[config.mk]
export PLATFORM = asap7
export DESIGN_NAME = ps2_rx_decoder
export DESIGN_NICKNAME = d
export VERILOG_FILES = /design/src/rtl/ps2_rx_decoder.sv
export SDC_FILE = /design/constraint.sdc
export NUM_CORES = 1
export LEC_CHECK = 0
export ABC_AREA = 1
export BUFFER_PORTS_ARGS = -buffer_cell BUFx2_ASAP7_75t_R
export CORE_ASPECT_RATIO = 0.8
export CORE_UTILIZATION = 60
export CORNER = BC
export DETAILED_ROUTE_END_ITERATION = 8
export PLACE_DENSITY = 0.85
export SLEW_MARGIN = 25
export SYNTH_ARGS = -nofsm -noshare
export SYNTH_HDL_FRONTEND = slang
export SYNTH_SLANG_ARGS = --single-unit
export TNS_END_PERCENT = 5
[constraint.sdc]
# times in ps, capacitances in fF
create_clock -name CLK -period 570 [get_ports CLK]
set_input_delay 28.5 -clock CLK [delete_from_list [all_inputs] [get_ports CLK]]
set_output_delay 28.5 -clock CLK [all_outputs]
set_load 0.5 [all_outputs]
[src/rtl/ps2_rx_decoder.sv]
// PS/2 device-to-host receiver: conditions the raw bus, deframes 11-bit frames, folds E0/F0 prefixes into key events.
// Latency: stop-bit strobe in cycle N -> RX_BYTE_VALID / error pulse at N+1 -> KEY_VALID at N+2.
// Backpressure: none; all outputs are single-cycle pulses with held data, and the consumer must accept every pulse.
//
// Ports:
//   CLK, RESET             system clock, asynchronous active-high reset
//   PS2_CLK_IN/DATA_IN     raw PS/2 bus levels, asynchronous to CLK
//   ENABLE                 0 holds the receiver idle while the host owns the bus
//   RX_BYTE(_VALID)        last good byte and its update pulse
//   KEY_CODE/EXTENDED/RELEASE/VALID   decoded key event and its update pulse
//   PARITY_ERROR, FRAME_ERROR         single-cycle error pulses
module ps2_rx_decoder #(
    parameter int FILTER_LEN     = 8,
    parameter int TIMEOUT_CYCLES = 80000
) (
    input  logic       CLK,
    input  logic       RESET,
    input  logic       PS2_CLK_IN,
    input  logic       PS2_DATA_IN,
    input  logic       ENABLE,
    output logic [7:0] RX_BYTE,
    output logic       RX_BYTE_VALID,
    output logic [7:0] KEY_CODE,
    output logic       KEY_EXTENDED,
    output logic       KEY_RELEASE,
    output logic       KEY_VALID,
    output logic       PARITY_ERROR,
    output logic       FRAME_ERROR
);

    localparam int FW = $clog2(FILTER_LEN + 1);
    localparam int TW = $clog2(TIMEOUT_CYCLES + 2);
    localparam logic [FW-1:0] FLT_LAST = FW'(FILTER_LEN - 1);
    localparam logic [TW-1:0] TO_MAX   = TW'(TIMEOUT_CYCLES);

    typedef enum logic [1:0] {IDLE, DATA, PARITY, STOP} state_t;

    state_t        state, state_nxt;
    logic          clk_s1, clk_s2, dat_s1, dat_s2;
    logic          clk_flt, clk_flt_d;
    logic [FW-1:0] flt_cnt;
    logic          strobe;
    logic [TW-1:0] to_cnt;
    logic          timeout;
    logic [2:0]    bit_cnt;
    logic [7:0]    shreg;
    logic          par_bit;
    logic          ok_set, perr_set, ferr_set;
    logic          ext, rel;

    // 2-FF synchronizers; reset to the bus-idle level so no false start is seen.
    always_ff @(posedge CLK or posedge RESET) begin
        if (RESET) begin
            clk_s1 <= 1'b1;
            clk_s2 <= 1'b1;
            dat_s1 <= 1'b1;
            dat_s2 <= 1'b1;
        end else begin
            clk_s1 <= PS2_CLK_IN;
            clk_s2 <= clk_s1;
            dat_s1 <= PS2_DATA_IN;
            dat_s2 <= dat_s1;
        end
    end

    // Filtered clock flips only after FILTER_LEN consecutive samples disagree with it.
    always_ff @(posedge CLK or posedge RESET) begin
        if (RESET) begin
            clk_flt   <= 1'b1;
            clk_flt_d <= 1'b1;
            flt_cnt   <= '0;
        end else begin
            clk_flt_d <= clk_flt;
            if (clk_s2 != clk_flt) begin
                if (flt_cnt == FLT_LAST) begin
                    clk_flt <= clk_s2;
                    flt_cnt <= '0;
                end else begin
                    flt_cnt <= flt_cnt + 1'b1;
                end
            end else begin
                flt_cnt <= '0;
            end
        end
    end

    assign strobe  = clk_flt_d & ~clk_flt;
    assign timeout = (state != IDLE) && (to_cnt == TO_MAX);

    // State register
    always_ff @(posedge CLK or posedge RESET) begin
        if (RESET) state <= IDLE;
        else       state <= state_nxt;
    end

    // Next-state logic; timeout wins over a coincident strobe.
    always_comb begin
        state_nxt = state;
        if (!ENABLE || timeout) begin
            state_nxt = IDLE;
        end else if (strobe) begin
            case (state)
                IDLE:    if (!dat_s2) state_nxt = DATA;
                DATA:    if (bit_cnt == 3'd7) state_nxt = PARITY;
                PARITY:  state_nxt = STOP;
                default: state_nxt = IDLE;
            endcase
        end
    end

    // Output decode: stop bit outranks parity; nothing pulses while disabled.
    always_comb begin
        ok_set   = 1'b0;
        perr_set = 1'b0;
        ferr_set = 1'b0;
        if (ENABLE) begin
            if (timeout) begin
                ferr_set = 1'b1;
            end else if (strobe && state == STOP) begin
                if (!dat_s2)                  ferr_set = 1'b1;
                else if (^{shreg, par_bit})   ok_set   = 1'b1;
                else                          perr_set = 1'b1;
            end
        end
    end

    // Frame datapath and inter-strobe timeout counter.
    always_ff @(posedge CLK or posedge RESET) begin
        if (RESET) begin
            to_cnt  <= '0;
            bit_cnt <= '0;
            shreg   <= '0;
            par_bit <= 1'b0;
        end else begin
            if (!ENABLE || state == IDLE || strobe) to_cnt <= '0;
            else                                    to_cnt <= to_cnt + 1'b1;

            if (ENABLE && strobe) begin
                case (state)
                    IDLE:   bit_cnt <= '0;
                    DATA: begin
                        shreg   <= {dat_s2, shreg[7:1]};
                        bit_cnt <= bit_cnt + 1'b1;
                    end
                    PARITY: par_bit <= dat_s2;
                    default: ;
                endcase
            end
        end
    end

    always_ff @(posedge CLK or posedge RESET) begin
        if (RESET) begin
            RX_BYTE       <= '0;
            RX_BYTE_VALID <= 1'b0;
            PARITY_ERROR  <= 1'b0;
            FRAME_ERROR   <= 1'b0;
        end else begin
            RX_BYTE_VALID <= ok_set;
            PARITY_ERROR  <= perr_set;
            FRAME_ERROR   <= ferr_set;
            if (ok_set) RX_BYTE <= shreg;
        end
    end

    // Scan-code decoder: prefixes accumulate until a real key byte consumes them.
    always_ff @(posedge CLK or posedge RESET) begin
        if (RESET) begin
            ext          <= 1'b0;
            rel          <= 1'b0;
            KEY_CODE     <= '0;
            KEY_EXTENDED <= 1'b0;
            KEY_RELEASE  <= 1'b0;
            KEY_VALID    <= 1'b0;
        end else begin
            KEY_VALID <= 1'b0;
            if (!ENABLE || PARITY_ERROR || FRAME_ERROR) begin
                ext <= 1'b0;
                rel <= 1'b0;
            end else if (RX_BYTE_VALID) begin
                case (RX_BYTE)
                    8'hE0: ext <= 1'b1;
                    8'hF0: rel <= 1'b1;
                    8'hAA, 8'hFA, 8'hEE, 8'hFE, 8'h00, 8'hFF: ;
                    default: begin
                        KEY_CODE     <= RX_BYTE;
                        KEY_EXTENDED <= ext;
                        KEY_RELEASE  <= rel;
                        KEY_VALID    <= 1'b1;
                        ext          <= 1'b0;
                        rel          <= 1'b0;
                    end
                endcase
            end
        end
    end

endmodule

==> results of run 1 <==
[layout make-up]
class	instances	area [µm²]	area share (%)
Clock buffer	15	1.516	2.522
Clock inverter	1	0.07290	0.1212
Inverter	72	3.251	5.407
Multi-Input combinational cell	224	23.14	38.48
Sequential cell	65	24.64	40.98
Tap cell	60	1.750	2.910
Tie cell	65	2.843	4.728
Timing Repair Buffer	34	2.916	4.850
[cells in the mapped netlist, drive strengths merged]
| master | number | area share [%] |
|---|---|---|
| AND2 | 12 | 2.1 |
| AND3 | 23 | 3.9 |
| AND4 | 2 | 0.39 |
| AND5 | 1 | 0.22 |
| AO21 | 22 | 3.7 |
| AO22 | 1 | 0.25 |
| AO32 | 1 | 0.22 |
| AOI21 | 18 | 4.0 |
| BUF | 9 | 1.6 |
| DFFASRHQN | 65 | 47 |
| INV | 72 | 6.2 |
| NAND2 | 28 | 4.8 |
| NAND3 | 13 | 4.0 |
| NOR2 | 56 | 9.8 |
| NOR3 | 1 | 0.31 |
| OA21 | 5 | 0.98 |
| OAI21 | 19 | 4.3 |
| OR2 | 2 | 0.34 |
| OR4 | 8 | 1.6 |
| OR5 | 1 | 0.22 |
| TIEHI | 1 | 0.084 |
| XNOR2 | 3 | 0.93 |
| XOR2 | 8 | 2.5 |
[power by group through the flow]
stage	registers, mW	clock network (mW)	logic [mW]
floorplan	0.158	0	0.126
global placement	0.160	0	0.130
detailed placement	0.161	0	0.133
CTS	0.157	0.119	0.133
global route	0.157	0.125	0.142
finish	0.156	0.118	0.136
[critical path, stage by stage, from the launching register on]
cell         delay, ps
DFFASRHQNx1         52
INVx2               15
AO21x1              20
NAND2x1              8
AND3x1              24
AOI21x1             41
AND2x2              47
OAI21x1             13
[per-layer routing]
layer,up-vias,share of wire [%]
M7,-,0
M6,0,0
M5,0,2.2
M4,25,9.8
M3,163,50
M2,1848,37
M1,1301,-
[what timing repair did]
item                                    in CTS  in global routing
endpoints found under the setup margin       0                  0
endpoints found under the hold margin        2                 19
hold buffers                                 4                  2
[state kept, by name, indices dropped and copies added (netlist names), 2 cells and up]
register and cells:
to_cnt 17, KEY_CODE 8, RX_BYTE 8, shreg 8
flt_cnt 4, bit_cnt 3, state 2
[cells by family after synthesis]
family,after synthesis
xor gates and xnor gates,11
DFF,65
buffers and inverters,81
AOI/OAI and AO/OA,66
other,1
and+or+nand+nor,147
[layout by cell type (no fill, tap or decap), types with 2 or more instances in the layout]
cell type / netlist / routed
BUFx2: 4 / 44
INVx1: 67 / 66
NOR2x2: 3 / 3
AND4x1: 2 / 2
NOR2x1: 53 / 53
DFFASRHQNx1: 65 / 65
AO21x1: 22 / 22
XNOR2x2: 3 / 3
AND3x1: 23 / 23
BUFx12: 0 / 2
TIEHIx1: 1 / 65
INVx2: 4 / 5
AND2x2: 11 / 11
AOI21x1: 18 / 18
OA21x2: 5 / 5
OAI21x1: 19 / 19
INVx3: 1 / 2
NAND2x1: 27 / 27
OR4x1: 8 / 8
XOR2x2: 8 / 8
NAND3x1: 13 / 13
OR2x2: 2 / 2
[final timing paths]
path | start | to | depth (start not counted) | slack, ps
max | RX_BYTE[6] | KEY_CODE[2] | 7 | 332
max reg2reg | RX_BYTE[6] | KEY_CODE[2] | 7 | 332
min | ENABLE | FRAME_ERROR | 3 | 3
min in group asynchronous | RESET | flt_cnt[2] | 3 | 6
min reg2reg | dat_s1 | dat_s2 | 1 | 32
max in group asynchronous | RESET | shreg[3] | 5 | 482
[stage by stage]
stage | area (µm²) | cells
6_report | 60.13 | 536
5_1_grt | 60.13 | 536
4_1_cts | 59.40 | 532
3_5_place_dp | 57.52 | 512
3_3_place_gp | 57.52 | 512
2_1_floorplan | 54.70 | 435
==> reports/qor.csv, run 1 <==
stage;metric;value;unit
run_status;status;finished clean;
synth;number of synthesized register bits;65;
drt;wire length on M3;409;µm
drt;WL final;810;µm
drt;initial drt markers;41;
flow_run;max-capacitance violation count;0;
global_route;GRT Total Usage;8.122;%
synth;count of cell types in the netlist;30;
sta;setup tns final;0;ps
pwr;clock share of power;28.8;%
drt;routed vias;3337;
sta;fmax;4.207;GHz
pwr;Comb power frac;33.1;%
synth;post-synthesis xor/xnor area fraction;3.399;%
sta;worst slew pin tran;110.1;ps
pwr;Design Power;0.4102;mW
finish;Layout fillers;423;
sta;Slew HR;65.60;%
worst_setup_path;Critical Path AT;269;ps
synth;post-synthesis instance area;51.91;µm²
synth;register area share after synthesis;47.47;%
finish;Area Growth Syn to Fin;15.84;%
worst_setup_path;crit end category;flip-flop;
drt;DRT M2 WL;301;µm
drt;post-route ant nets;0;
hold_path;HP Class;input port to flip-flop;
clock_tree;htree depth;3;
sta;setup slack after layout;332.3;ps
clock_tree;TritonCTS clock tree;built;
synth;largest family of logic cells by synthesized area;simple AND/OR/NAND/NOR gates;
pwr;Worst VDD drop;2.965;mV
drt;TritonRoute pass-1 iters;4;
sta;Fin Hold WS;3.053;ps
synth;Cells after Synth;371;
global_route;GRT busiest layer;M2;
pwr;Int Power;0.2552;mW
floorplanning;Die Y-Extent;10.32;µm
synth;adder-cell share of the synthesized area;0;%
floorplanning;IO Count;27;
sta;RSZ-0062 raised after global routing;false;
global_route;global-route M4 utilization;3.109;%
drt;M4 routed WL;79;µm
clock_tree;Clock Latency Late Sink;45;ps
clock_tree;Resized Gates After CTS;0;
clock_tree;Clock Tree Root;BUFx2;
pwr;Sw Ratio;37.79;%
drt;vias per cell;6.226;
sta;final setup skew;3.516;ps
drt;drt drc;0;
clock_tree;Clock Path Buffers;2;
sta;Hold Fails Final Rpt;0;
worst_setup_path;Setup CP Type;flip-flop to flip-flop;
synth;post-synthesis compound-gate area fraction;13.48;%
synth;Yosys Warn Count;1;
worst_setup_path;CP max FO;13;
sta;Final period util;41.70;%
place;post-DP HPWL;618.1;µm
global_route;first-pass GRT wire length;1.364;mm
place;gp weighted congestion;0.5648;
finish;share of cells above drive strength 1;18.91;%
finish;final core occ;71.60;%
worst_setup_path;crit path launch type;flip-flop;
drt;routed length per instance;1.511;µm
global_route;number of global-route vias before repair;3050;
clock_tree;CTS sink cnt;65;
place;IO buf count;26;
sta;minimum clock period;237.7;ps
floorplanning;Core ar.;83.98;µm²
pwr;P_leak;30.84;nW
worst_setup_path;WP data required;602;ps
sta;Final Slew Violations;0;
synth;post-synthesis simple-gate area fraction;27.70;%
floorplanning;row count;30;
pwr;PD cells;6822;nW/µm²
finish;diodes inserted;0;
floorplanning;Die W;12.40;µm
global_route;M3 GRT Util;15.79;%
floorplanning;DIE AREA;127.9;µm²
place;post-place setup slack;337.2;ps
clock_tree;clock-pin transition on the worst setup and hold timing paths;23;ps
synth;syn_area_per_cell;0.1399;µm²
finish;nets@finish;476;
global_route;largest net degree at the start of global routing;66;
floorplanning;initial core utilization;61.81;%
clock_tree;Num CTS Buffers;9;
global_route;M2 usage;19.16;%
pwr;P_sw;0.1550;mW
clock_tree;Post-CTS Setup Repair Bufs;0;
sta;final setup fails;0;
global_route;GRT Residual Overflow;0;
pwr;Seq pwr share;38.1;%
(Power assumes the default switching activity.)
==> inputs of run 2 (changes only) <==
--- a/config.mk
+++ b/config.mk
@@ -8,10 +8,10 @@
 export ABC_AREA = 1
 export BUFFER_PORTS_ARGS = -buffer_cell BUFx2_ASAP7_75t_R
 export CORE_ASPECT_RATIO = 0.8
-export CORE_UTILIZATION = 60
+export CORE_UTILIZATION = 55
 export CORNER = BC
 export DETAILED_ROUTE_END_ITERATION = 8
-export PLACE_DENSITY = 0.85
+export PLACE_DENSITY = 0.82
 export SLEW_MARGIN = 25
 export SYNTH_ARGS = -nofsm -noshare
 export SYNTH_HDL_FRONTEND = slang
==> constraint.sdc (replaced) <==
# times in ps, capacitances in fF
create_clock -name CLK -period 214 [get_ports CLK]
set_input_delay 10.7 -clock CLK [delete_from_list [all_inputs] [get_ports CLK]]
set_output_delay 10.7 -clock CLK [all_outputs]
set_load 0.5 [all_outputs]
==> run 2 against run 1 <==
Via count grew 2.9%. Wire length rose by 3.2%. Final area grew 3.1%. Clock-buffer cell count down 2. Register-to-register slack lost 320 ps. Worst setup slack worse by 320 ps. Global-route usage decreased by 0.076 points. Clock power increased to 2.8 times the previous value. Clock skew is 0.96 ps lower. Critical endpoint is now to_cnt[14].
==> reports/qor.csv, run 2 (synthesis gave the netlist of run 1 again) <==
stage;metric;value;unit;change
drt;drt drc;0;;unchanged
finish;share of cells above drive strength 1;22.65;%;+3.7 points
worst_setup_path;worst path cell trace;NOR2x1 > AND3x1 > NAND2x2 > NOR2x1 > NAND2x1 > NOR2x1 > XOR2x2 > NOR2x1;;
sta;Slew HR;64.58;%;-1.0 points
global_route;number of global-route vias before repair;3285;;+7.7%
global_route;GRT Residual Overflow;0;;unchanged
place;IO buf count;26;;unchanged
floorplanning;Die Y-Extent;10.69;µm;+3.6%
sta;Final period util;95.31;%;+54 points
finish;nets@finish;500;;+5.0%
worst_setup_path;CP max FO;6;;-7
worst_setup_path;crit end category;flip-flop;;
run_status;status;finished clean;;
worst_setup_path;Reg2Reg Setup Slack;10;ps;-322 ps
drt;routed vias;3434;;+2.9%
clock_tree;Num CTS Buffers;9;;unchanged
clock_tree;htree depth;3;;unchanged
worst_setup_path;Setup crit start;to_cnt[0];;
floorplanning;initial core utilization;57.42;%;-4.4 points
finish;multi-input logic area;23.14;µm²;unchanged
pwr;PD cells;18180;nW/µm²;+170%
drt;TritonRoute pass-1 iters;3;;-1
clock_tree;TritonCTS clock tree;built;;
flow_run;max-capacitance violation count;0;;unchanged
worst_setup_path;RR Endpoint;to_cnt[14];;
pwr;Design Power;1.127;mW;+170%
clock_tree;Clock Tree Root;BUFx4;;
worst_setup_path;Register-to-Register Path Depth;8;;+1
worst_setup_path;crit path launch type;flip-flop;;
sta;fmax;4.903;GHz;+17%
worst_setup_path;Crit path largest cell delay;50;ps;-3 ps
floorplanning;row count;31;;+3.3%
clock_tree;CTS sink cnt;65;;unchanged
pwr;Worst VDD drop;6.264;mV;+110%
place;gp weighted congestion;0.5612;;-0.64%
clock_tree;Clock Path Buffers;2;;unchanged
sta;Fin Hold WS;0.4786;ps;-2.574 ps
floorplanning;DIE AREA;137.5;µm²;+7.5%
finish;Largest register FFs;17;;unchanged
worst_setup_path;Worst R2R Start;to_cnt[0];;
drt;vias per cell;6.121;;-1.7%
drt;post-route ant nets;0;;unchanged
sta;worst slew pin tran;113.3;ps;+3.253 ps
finish;Sequential Area;24.64;µm²;unchanged
drt;routed length per instance;1.490;µm;-1.4%
place;post-DP HPWL;635.4;µm;+2.8%
sta;Hold Fails Final Rpt;0;;unchanged
sta;setup tns final;0;ps;unchanged
floorplanning;IO Count;27;;unchanged
clock_tree;Clock Latency Late Sink;45;ps;about the same
worst_setup_path;Critical Path AT;235;ps;-34 ps
worst_setup_path;Setup CP Type;flip-flop to flip-flop;;
finish;Top reg by flops;to_cnt;;
floorplanning;Die W;12.86;µm;+3.7%
drt;initial drt markers;63;;+54%
sta;minimum clock period;204.0;ps;-33.71 ps
worst_setup_path;WP data required;245;ps;-356 ps
sta;RSZ-0062 raised after global routing;false;;
global_route;first-pass GRT wire length;1.450;mm;+6.3%
clock_tree;clock-pin transition on the worst setup and hold timing paths;16;ps;-7 ps
worst_setup_path;Slowest-stage cell, CP;DFFASRHQNx1;;
sta;final setup skew;2.560;ps;-0.9556 ps
finish;diodes inserted;0;;unchanged
clock_tree;Resized Gates After CTS;0;;unchanged
global_route;GRT Total Usage;8.046;%;-0.076 points
pwr;P_leak;33.03;nW;+7.1%
finish;commonest non-fill, non-tap cells in the layout;66 x INVx1, 65 x DFFASRHQNx1, 65 x TIEHIx1;;
worst_setup_path;crit-path leading delay family;simple AND/OR/NAND/NOR gates;;
drt;WL final;836;µm;+3.2%
finish;most common cell after layout, fill and taps aside;INVx1;;
finish;Layout fillers;456;;+7.8%
finish;Area Growth Syn to Fin;19.44;%;
global_route;largest net degree at the start of global routing;35;;-47%
finish;final core occ;68.58;%;-3.0 points
sta;Final Slew Violations;0;;unchanged
sta;final setup fails;0;;unchanged
worst_setup_path;Top cell by count, worst path;NOR2x1;;
floorplanning;Core ar.;90.40;µm²;+7.6%
hold_path;HP Class;input port to async pin;;
worst_setup_path;worst path bufs/invs;0;;-1
## run 2: what timing repair did
action,CTS,global route
endpoints found under the hold margin,31,0
endpoints found under the setup margin,0,7
hold buffers,11,0
setup buffers,0,1
## run 2: where the power goes
group	switching [mW]	total, mW	internal [mW]	leakage, nW
clock network	0.159	0.333	0.173	1.28
logic	0.224	0.384	0.160	24.6
registers	0.0354	0.410	0.375	7.19
total	0.419	1.13	0.708	33.0
## run 2: worst max path at each step
| stage | to | cells past startpoint |
|---|---|---|
| after global routing | to_cnt[14] | 8 |
| after floorplan | RX_BYTE[0] | 7 |
| after detailed placement | RX_BYTE[4] | 7 |
| final | to_cnt[14] | 8 |
| after CTS | RX_BYTE[0] | 7 |
| after global placement | RX_BYTE[1] | 7 |
## run 2: layer usage
metal / routed length, µm / track usage (%) / share of wire, % / vias up
M1: - / - / - / 1348
M2: 312 / 18.30 / 37 / 1878
M3: 425 / 16.59 / 51 / 181
M4: 81 / 2.473 / 9.7 / 27
M5: 17 / 1.942 / 2.0 / 0
M6: 0 / 0 / 0 / 0
M7: 0 / 0 / 0 / -
## run 2: worst min-delay path, delay by kind of cell
kind                   cells  cell delay, ps
buffers and inverters      3              64
## run 2: final cells by class
class,count,share of cell area [%]
sequential,65,39.75
clock buffer,13,2.446
inverter,72,5.245
timing repair buffer,58,7.502
multi-input combinational,224,37.32
tap,62,2.916
clock inverter,2,0.2352
tie,65,4.586
## run 2: stage by stage
stage | cells | cell area (µm²) | worst slack [ps]
6_report | 561 | 61.99 | 10.03
5_1_grt | 561 | 61.99 | 2.740
4_1_cts | 560 | 61.85 | 4.491
3_5_place_dp | 534 | 59.38 | 8.820
3_3_place_gp | 534 | 59.38 | 13.17
2_1_floorplan | 435 | 54.70 | 16.05
==> inputs of run 3 (changes only) <==
--- a/config.mk
+++ b/config.mk
@@ -8,10 +8,12 @@
 export ABC_AREA = 1
 export BUFFER_PORTS_ARGS = -buffer_cell BUFx2_ASAP7_75t_R
 export CORE_ASPECT_RATIO = 0.8
-export CORE_UTILIZATION = 55
+export CORE_MARGIN = 1
+export CORE_UTILIZATION = 56
 export CORNER = BC
+export CTS_BUF_LIST = BUFx4_ASAP7_75t_R BUFx8_ASAP7_75t_R
 export DETAILED_ROUTE_END_ITERATION = 8
-export PLACE_DENSITY = 0.82
+export PLACE_DENSITY = 0.78
 export SLEW_MARGIN = 25
 export SYNTH_ARGS = -nofsm -noshare
 export SYNTH_HDL_FRONTEND = slang
==> run 3 against run 2 <==
The flow now finishes with violations (negative hold slack). Final area grew 0.73%. Flip-flop and latch count unchanged. Global-route usage grew 0.15 points. Combinational power increased by 1%. Largest power group unchanged.
==> reports/qor.csv, run 3 (synthesis gave the netlist of run 1 again) <==
stage;metric;value;unit;change
run_status;status;finished, violations left;;
run_status;failing checks;negative hold slack;;
flow_run;max-capacitance violation count;0;;unchanged
floorplanning;initial core utilization;58.00;%;+0.58 points
drt;routed length per instance;1.480;µm;-0.70%
finish;nets@finish;505;;+1.0%
worst_setup_path;Setup crit start;shreg[1];;
drt;WL final;839;µm;+0.36%
worst_setup_path;Critical Path AT;236;ps;about the same
sta;Final period util;95.64;%;+0.33 points
finish;commonest non-fill, non-tap cells in the layout;66 x INVx1, 65 x DFFASRHQNx1, 65 x TIEHIx1;;
global_route;first-pass GRT wire length;1.447;mm;-0.21%
place;post-DP HPWL;660.8;µm;+4.0%
drt;initial drt markers;39;;-38%
worst_setup_path;CP max FO;7;;+1
clock_tree;Post-CTS Setup Repair Bufs;0;;unchanged
global_route;GRT Total Usage;8.192;%;+0.15 points
sta;Fin Hold WS;-0.2254;ps;-0.7040 ps
global_route;GRT Residual Overflow;0;;unchanged
finish;Largest register FFs;17;;unchanged
sta;fmax;4.886;GHz;-0.34%
floorplanning;Die Y-Extent;10.61;µm;-0.74%
worst_setup_path;worst path cell trace;XOR2x2 > XNOR2x2 > NOR2x1 > OAI21x1 > NAND2x1 > AOI21x1 > NOR2x1;;
pwr;P_leak;33.31;nW;+0.85%
drt;post-route ant nets;0;;unchanged
clock_tree;Clock Path Buffers;2;;unchanged
worst_setup_path;crit path launch type;flip-flop;;
worst_setup_path;Crit path largest cell delay;51;ps;about the same
place;IO buf count;26;;unchanged
worst_setup_path;WP data required;245;ps;about the same
sta;Final Slew Violations;0;;unchanged
sta;final setup skew;3.121;ps;+0.5606 ps
clock_tree;clock-pin transition on the worst setup and hold timing paths;17;ps;about the same
finish;Top reg by flops;to_cnt;;
worst_setup_path;Slowest-stage cell, CP;DFFASRHQNx1;;
drt;drt drc;0;;unchanged
clock_tree;Clock Tree Root;BUFx4;;
clock_tree;TritonCTS clock tree;built;;
pwr;Worst VDD drop;8.273;mV;+32%
floorplanning;DIE AREA;135.4;µm²;-1.5%
sta;Slew HR;62.25;%;-2.3 points
finish;diodes inserted;0;;unchanged
clock_tree;Clock Latency Late Sink;46;ps;about the same
sta;minimum clock period;204.7;ps;+0.7045 ps
floorplanning;IO Count;27;;unchanged
pwr;PD cells;18350;nW/µm²;+0.96%
worst_setup_path;Top cell by count, worst path;NOR2x1;;
sta;final setup fails;0;;unchanged
floorplanning;Core ar.;89.49;µm²;-1.0%
sta;setup tns final;0;ps;unchanged
pwr;Design Power;1.146;mW;+1.7%
finish;Layout fillers;447;;-2.0%
clock_tree;htree depth;3;;unchanged
worst_setup_path;Worst R2R Start;shreg[1];;
finish;share of cells above drive strength 1;23.37;%;+0.72 points
drt;routed vias;3410;;-0.70%
place;gp weighted congestion;0.5638;;+0.46%
worst_setup_path;Register-to-Register Path Depth;7;;-1
hold_path;HP Class;input port to async pin;;
sta;RSZ-0062 raised after global routing;false;;
finish;Area Growth Syn to Fin;20.31;%;
sta;Hold Fails Final Rpt;1;;+1
worst_setup_path;Setup CP Type;flip-flop to flip-flop;;
drt;vias per cell;6.014;;-1.7%
floorplanning;row count;31;;unchanged
clock_tree;Resized Gates After CTS;0;;unchanged
clock_tree;CTS sink cnt;65;;unchanged
clock_tree;Num CTS Buffers;9;;unchanged
worst_setup_path;crit end category;flip-flop;;
sta;worst slew pin tran;120.8;ps;+7.460 ps
finish;final core occ;69.78;%;+1.2 points
drt;TritonRoute pass-1 iters;4;;+1
floorplanning;Die W;12.76;µm;-0.76%
global_route;largest net degree at the start of global routing;36;;+2.9%
global_route;number of global-route vias before repair;3269;;-0.49%
finish;most common cell after layout, fill and taps aside;INVx1;;
==> run 3: metal layers <==
layer  part of all wire (%)  vias to the layer above  track usage, %  routed length, µm
M2                       38                     1848           19.25                322
M1                        -                     1361               -                  -
M5                      2.1                        0           2.293                 18
M6                        0                        0               0                  0
M4                      9.1                       24           2.166                 76
M3                       50                      177           16.39                421
M7                        0                        -               0                  0
==> run 3: metrics by stage <==
step | setup slack [ps] | instances | area [µm²]
finish | 9.323 | 567 | 62.45
global route | 4.140 | 567 | 62.45
CTS | 3.921 | 566 | 62.33
detailed placement | 8.366 | 538 | 59.68
global placement | 12.63 | 538 | 59.68
floorplan | 16.05 | 435 | 54.70
==> run 3: cell type report <==
cell class	count	area (µm²)	area share (%)
tie cells	65	2.843	4.553
inverters	72	3.251	5.207
clock buffers	14	1.648	2.638
clock inverters	2	0.1312	0.2101
well taps	62	1.808	2.895
repair buffers	62	4.870	7.798
flip-flops and latches	65	24.64	39.46
multi-input cells	225	23.26	37.24
==> run 3: worst max-delay path: cells and delay by family, from the launching register on <==
| kind | cells | cell delay (ps) |
|---|---|---|
| xor+xnor | 2 | 62 |
| simple gates | 3 | 52 |
| flops | 1 | 51 |
| compound gates | 2 | 23 |
==> run 3: timing repair <==
action                                  4_1_cts  5_1_grt
hold buffers                                 12        0
endpoints found under the setup margin        0        7
endpoints found under the hold margin        31        0
==> run 3: final timing paths <==
check,endpoint,slack (ps)
max,RX_BYTE[1],9
min,flt_cnt[2],-0.2
max reg2reg,RX_BYTE[1],9
min reg2reg,clk_s2,32
max in group asynchronous,RX_BYTE[6],147
min in group CLK,clk_s1,11
==> run 3: power breakdown <==
| group | total (mW) | switching (mW) | internal [mW] |
|---|---|---|---|
| Sequential | 0.411 | 0.0363 | 0.375 |
| Combinational | 0.389 | 0.229 | 0.160 |
| Clock | 0.346 | 0.158 | 0.188 |
| Total | 1.15 | 0.423 | 0.723 |
